$ cat config.mk
export PLATFORM = asap7
export DESIGN_NAME = uart_rx_fifo
export DESIGN_NICKNAME = d
export VERILOG_FILES = /design/src/rtl/uart_rx_fifo.sv
export SDC_FILE = /design/constraint.sdc
export NUM_CORES = 1
export LEC_CHECK = 0
export BUFFER_PORTS_ARGS = -buffer_cell BUFx2_ASAP7_75t_R
export CELL_PAD_IN_SITES_DETAIL_PLACEMENT = 0
export CELL_PAD_IN_SITES_GLOBAL_PLACEMENT = 1
export CORE_ASPECT_RATIO = 1.5
export CORE_UTILIZATION = 45
export CORNER = BC
export CTS_CLUSTER_DIAMETER = 30
export DETAILED_ROUTE_END_ITERATION = 6
export PLACE_DENSITY = 0.84
export SLEW_MARGIN = 20
export SYNTH_ARGS = -nofsm -noshare
export SYNTH_HDL_FRONTEND = slang
export SYNTH_SLANG_ARGS = --single-unit
$ cat constraint.sdc
# times in ps, capacitances in fF
create_clock -name clk_i -period 748 [get_ports clk_i]
set_clock_uncertainty 15 [all_clocks]
set_input_delay 112.2 -clock clk_i [delete_from_list [all_inputs] [get_ports clk_i]]
set_output_delay 112.2 -clock clk_i [all_outputs]
set_load 1 [all_outputs]
$ cat src/rtl/uart_rx_fifo.sv
// rtl/uart_rx_fifo.sv - UART receiver (8N1, or 8E1 with UART_RX_PARITY_EN) feeding a first-word-fall-through byte FIFO
module uart_rx_fifo #(
  parameter int CLK_FREQ_HZ = 10_000_000,
  parameter int BAUD_RATE   = 1_000_000,
  parameter int FIFO_DEPTH  = 4
) (
  input  logic                        clk_i,
  input  logic                        reset_i,
  input  logic                        rxd_i,
  input  logic                        rd_i,
  input  logic                        clr_err_i,
  output logic [7:0]                  data_o,
  output logic                        valid_o,
  output logic [$clog2(FIFO_DEPTH):0] count_o,
  output logic                        overrun_o,
  output logic                        frame_err_o,
  output logic                        parity_err_o
);

  localparam int DIV    = CLK_FREQ_HZ / BAUD_RATE;
  localparam int CNT_W  = $clog2(DIV) + 1;
  localparam int PTR_W  = $clog2(FIFO_DEPTH);
  localparam int FCNT_W = PTR_W + 1;

  localparam logic [CNT_W-1:0]  HALF_LOAD = CNT_W'(DIV / 2 - 1);
  localparam logic [CNT_W-1:0]  FULL_LOAD = CNT_W'(DIV - 1);
  localparam logic [FCNT_W-1:0] DEPTH     = FCNT_W'(FIFO_DEPTH);

  typedef enum logic [2:0] {
    S_IDLE,
    S_START,
    S_DATA,
    S_STOP
`ifdef UART_RX_PARITY_EN
    ,
    S_PARITY
`endif
  } state_e;

  // Receiver state
  logic [1:0]       sync_q, sync_d;
  state_e           state_q, state_d;
  logic [CNT_W-1:0] cnt_q, cnt_d;
  logic [2:0]       bit_q, bit_d;
  logic [7:0]       shift_q, shift_d;
  logic             rxs;
  logic             tick;
  logic             push;
  logic             frame_set;
  logic             par_set;
`ifdef UART_RX_PARITY_EN
  logic             par_bad_q, par_bad_d;
`endif

  // FIFO state
  logic [7:0]        mem_q [FIFO_DEPTH];
  logic [PTR_W-1:0]  wr_ptr_q, wr_ptr_d;
  logic [PTR_W-1:0]  rd_ptr_q, rd_ptr_d;
  logic [FCNT_W-1:0] count_q, count_d;
  logic              pop;
  logic              full;
  logic              push_ok;
  logic              ovr_set;

  // Sticky error flags
  logic overrun_q, overrun_d;
  logic frame_err_q, frame_err_d;
  logic parity_err_q, parity_err_d;

  assign rxs  = sync_q[1];
  assign tick = (cnt_q == '0);

  // Receive FSM next state: half-bit wait to the start-bit centre, then one full bit per sample
  always_comb begin
    sync_d    = {sync_q[0], rxd_i};
    state_d   = state_q;
    cnt_d     = cnt_q;
    bit_d     = bit_q;
    shift_d   = shift_q;
    push      = 1'b0;
    frame_set = 1'b0;
    par_set   = 1'b0;
`ifdef UART_RX_PARITY_EN
    par_bad_d = par_bad_q;
`endif
    case (state_q)
      S_IDLE: begin
        if (!rxs) begin
          state_d = S_START;
          cnt_d   = HALF_LOAD;
        end
      end
      S_START: begin
        if (tick) begin
          if (rxs) begin
            // Line went back high before the start-bit centre: treat as a glitch
            state_d = S_IDLE;
          end else begin
            state_d = S_DATA;
            cnt_d   = FULL_LOAD;
            bit_d   = 3'd0;
          end
        end else begin
          cnt_d = cnt_q - CNT_W'(1);
        end
      end
      S_DATA: begin
        if (tick) begin
          shift_d = {rxs, shift_q[7:1]};
          cnt_d   = FULL_LOAD;
          bit_d   = bit_q + 3'd1;
          if (bit_q == 3'd7) begin
`ifdef UART_RX_PARITY_EN
            state_d = S_PARITY;
`else
            state_d = S_STOP;
`endif
          end
        end else begin
          cnt_d = cnt_q - CNT_W'(1);
        end
      end
`ifdef UART_RX_PARITY_EN
      S_PARITY: begin
        if (tick) begin
          // Even parity: the parity bit must equal the XOR of the data bits
          par_bad_d = rxs ^ (^shift_q);
          cnt_d     = FULL_LOAD;
          state_d   = S_STOP;
        end else begin
          cnt_d = cnt_q - CNT_W'(1);
        end
      end
`endif
      S_STOP: begin
        if (tick) begin
          // Leave at the stop-bit centre so a back-to-back start edge is not missed
          state_d   = S_IDLE;
          frame_set = !rxs;
`ifdef UART_RX_PARITY_EN
          par_set   = par_bad_q;
          push      = rxs && !par_bad_q;
`else
          push      = rxs;
`endif
        end else begin
          cnt_d = cnt_q - CNT_W'(1);
        end
      end
      default: begin
        state_d = S_IDLE;
      end
    endcase
  end

  // FIFO bookkeeping: pop is applied first, so a full FIFO can accept a push in a popping cycle
  always_comb begin
    pop      = rd_i && (count_q != '0);
    full     = (count_q == DEPTH);
    push_ok  = push && (!full || pop);
    ovr_set  = push && full && !pop;
    wr_ptr_d = push_ok ? wr_ptr_q + PTR_W'(1) : wr_ptr_q;
    rd_ptr_d = pop ? rd_ptr_q + PTR_W'(1) : rd_ptr_q;
    count_d  = count_q;
    if (push_ok && !pop) begin
      count_d = count_q + FCNT_W'(1);
    end else if (pop && !push_ok) begin
      count_d = count_q - FCNT_W'(1);
    end
  end

  // Sticky flags: a set event in the clearing cycle wins
  always_comb begin
    overrun_d    = ovr_set   | (overrun_q    & ~clr_err_i);
    frame_err_d  = frame_set | (frame_err_q  & ~clr_err_i);
    parity_err_d = par_set   | (parity_err_q & ~clr_err_i);
  end

  // All control state, with asynchronous active-low reset
  always_ff @(posedge clk_i or negedge reset_i) begin
    if (!reset_i) begin
      sync_q       <= 2'b11;
      state_q      <= S_IDLE;
      cnt_q        <= '0;
      bit_q        <= 3'd0;
      shift_q      <= 8'h00;
`ifdef UART_RX_PARITY_EN
      par_bad_q    <= 1'b0;
`endif
      wr_ptr_q     <= '0;
      rd_ptr_q     <= '0;
      count_q      <= '0;
      overrun_q    <= 1'b0;
      frame_err_q  <= 1'b0;
      parity_err_q <= 1'b0;
    end else begin
      sync_q       <= sync_d;
      state_q      <= state_d;
      cnt_q        <= cnt_d;
      bit_q        <= bit_d;
      shift_q      <= shift_d;
`ifdef UART_RX_PARITY_EN
      par_bad_q    <= par_bad_d;
`endif
      wr_ptr_q     <= wr_ptr_d;
      rd_ptr_q     <= rd_ptr_d;
      count_q      <= count_d;
      overrun_q    <= overrun_d;
      frame_err_q  <= frame_err_d;
      parity_err_q <= parity_err_d;
    end
  end

  // Byte storage; contents need no reset because the head is masked when empty
  always_ff @(posedge clk_i) begin
    if (push_ok) begin
      mem_q[wr_ptr_q] <= shift_q;
    end
  end

  assign valid_o      = (count_q != '0);
  assign count_o      = count_q;
  assign data_o       = valid_o ? mem_q[rd_ptr_q] : 8'h00;
  assign overrun_o    = overrun_q;
  assign frame_err_o  = frame_err_q;
`ifdef UART_RX_PARITY_EN
  assign parity_err_o = parity_err_q;
`else
  assign parity_err_o = 1'b0;
`endif

endmodule

==> out/qor.yml <==
timing:
  period_share_pct: 51.0
  fin_setup_tns_ps: 0
  max_slew.worst_pin.slew_ps: 202
  hold_viol: 0
  fmax_ghz: 2.62
  finalSetupViolCount: 0
  rsz0062_at_grt: "no"
  min_period_ps: 382
  drv_slew: 0
  relSlewSlack_pct: 36.9
detailed_routing:
  wl_per_cell_um: 1.58
  vias: 2770
  firstDrtPassIters: 3
  drc: 0
  wirelength_um: 712
  vias_per_cell: 6.16
  antenna_left: 0
  drt-initial-drc-count: 45
clock_network:
  cts_max_level: 3
  cts.repair.resized: 0
  cts_hold_buf: 0
  postCtsSetupBuffers: 0
  cts_buffers: 9
  cts_num_sinks: 61
  root_buffer: "BUFx4"
  clockBufferDepth: 2
  worstSkewPairLatency_ps: 46
  clk_pin_slew_worst_paths_ps: 16
  cts_tree: "done"
synth:
  synth.avg_cell_area_um2: 0.138
  yosys_warnings: 1
  synthTopCellsByArea: "DFFASRHQNx1 25%, DFFHQNx1 21%, AOI21x1 11%"
  syn_inst: 326
  synth.top_cell.area_share_pct: 24.5
  seq_area_frac_synth_pct: 45.3
  syn_area_um2: 44.8
  async_flop_share_pct: 47.5
  synth.distinct_cells: 35
  synth_ff_type: "DFFHQNx1"
  yosys.area.top_type: "DFFASRHQNx1"
  ys_seq_elements: 61
power_and_ir_drop:
  clkPwrFrac_pct: 15.9
  power.total_mw: 0.530
  p_seq_share_pct: 47.6
  ir_worst_vdd_v: 0.00173
  netSwitchingPower_mw: 0.199
  switching_share_pct: 37.6
  intPower_mw: 0.331
  p_leak_nw: 26.7
  power_frac_comb_pct: 36.5
  p_per_area_mw_per_mm2: 10700
place:
  gp_congestion: 0.529
  portBuffers: 18
  dp_hpwl_um: 525
cells_and_area:
  antenna_cells: 0
  syn_to_final_growth_pct: 10.3
  drive_gt1_share_pct: 30.9
  fin_nets: 363
setup_path:
  cp.arrival_ps: 255
  cp_max_fo: 33
  cpPeakStageDelay_ps: 117
  critPathKind: "reg2out"
  cp-end-kind: "output pin"
  crit_slowest_cell: "DFFASRHQNx1"
  crit_path_cell_trace: "NAND2x1, OA211x2, OA21x2, BUFx2"
  crit_path_start_kind: "flop"
  worstPathRequired_ps: 621
worst_hold_path:
  hold_path.class: "reg2reg"
grt:
  grt_pass1_wl_mm: 1.21
  grt_overflow: 0
  grt.busiest_layer: "M3"
  grt_use_m3_pct: 14.6
  m2_usage_pct: 12.9
  grt.total_usage_pct: 6.70
  grt_pass1_vias: 2702
  grt_max_degree: 34
  grt_util_m4_pct: 2.16
flow_run:
  drv_cap: 0
die:
  core_area_um2: 96.2
  die_h_um: 14.2
  die_area_um2: 144
  fp-row-count: 44
  chipWidth_um: 10.2
  start_util_pct: 46.6
  ios: 20
outcome:
  status: "complete, no violations"
-- worst max-delay path, delay by kind of cell (launching register included) --
family	cells	cell delay [ps]
AOI/OAI and AO/OA	2	39
buffers and inverters	1	13
DFF	1	117
and+or+nand+nor	1	32
-- synth_stat cells (all sizes together), types with 2 or more instances --
master / number
AND2: 38
AND3: 13
AND4: 11
AO21: 8
AOI21: 42
BUF: 26
DFFASRHQN: 29
DFFHQN: 32
INV: 37
NAND2: 24
NAND3: 2
NOR2: 6
OA21: 10
OA211: 21
OAI21: 3
OR3: 5
OR4: 5
XNOR2: 4
-- stage by stage --
step	utilization [%]	instance area (um^2)	setup slack, ps	hold WS [ps]	instances
finish	51.4	49.5	366	17.0	450
CTS	51.4	49.5	367	17.0	450
floorplan	-	46.1	451	15.8	354
detailed placement	49.8	48.0	416	16.8	434
global route	51.4	49.5	356	18.5	450
global placement	49.8	48.0	419	16.5	434
-- cell usage in the layout (no fill, tap or decap), types with 2 or more instances in the layout --
master and n:
OR4x1 2, INVx1 38, BUFx4f 2, OR3x1 4, OA211x2 21, OA21x2 10
OR4x2 3, AOI21x1 42, XNOR2x2 3, DFFASRHQNx1 29, AO21x1 8, AND4x1 11
NOR2x1 5, BUFx4 9, TIEHIx1 29, BUFx2 18, NAND3x1 2, DFFHQNx1 32
OAI21x1 3, AND2x2 38, AND3x1 13, NAND2x1 23, INVx3 4
-- final cells by class --
class                           count  area (um^2)
Fill cell                         502         46.8
Multi-Input combinational cell    200         20.8
Sequential cell                    61         20.3
Tap cell                           88         2.57
Inverter                           37         1.62
Timing Repair Buffer               18         1.31
Tie cell                           30         1.31
Clock buffer                       11         1.15
Clock inverter                      5        0.335
-- flip-flops by register name (all words and copies together), names as in the netlist, 2 cells and up --
register,count
cnt_q,5
state_q,2
bit_q,3
shift_q,8
sync_q,2
wr_ptr_q,2
rd_ptr_q,2
mem_q,32
count_o,3
-- kinds of logic (layout without fill, tap and decap cells) --
group | after synthesis | count (layout) | synth area share, %
adder cells (fa/ha/maj) | 1 | 1 | 0.455
flip-flops | 61 | 61 | 45.3
AND/OR/NAND/NOR | 108 | 108 | 22.6
other | 2 | 30 | 0.195
buffers and inverters | 63 | 71 | 8.03
XOR/XNOR | 4 | 4 | 1.46
AO/OA/AOI/OAI | 87 | 87 | 21.9
-- layer usage --
layer | share of wire (%) | routed length [um]
M4 | 5.5 | 39
M5 | 3.5 | 25
M6 | 0 | 0
M2 | 35 | 251
M7 | 0 | 0
M3 | 55 | 395
-- worst paths after layout --
path / start / to / slack, ps / cells past startpoint
max in group asynchronous: reset_i / sync_q[1] / 612 / 1
min in group asynchronous: reset_i / cnt_q[1] / 66 / 1
worst max-delay path: rd_ptr_q[1] / data_o[4] / 366 / 4
worst min register to register: sync_q[0] / sync_q[1] / 17 / 1
worst max register to register: state_q[1] / count_o[2] / 439 / 7
worst min-delay path: sync_q[0] / sync_q[1] / 17 / 1
-- power by group through the flow --
stage / sequential (mW) / clock [mW] / combinational (mW)
floorplan: 0.209 / 0 / 0.217
detailed placement: 0.257 / 0 / 0.194
CTS: 0.253 / 0.0851 / 0.194
global placement: 0.256 / 0 / 0.192
global route: 0.258 / 0.0887 / 0.203
finish: 0.253 / 0.0841 / 0.193
(Power assumes the default switching activity.)
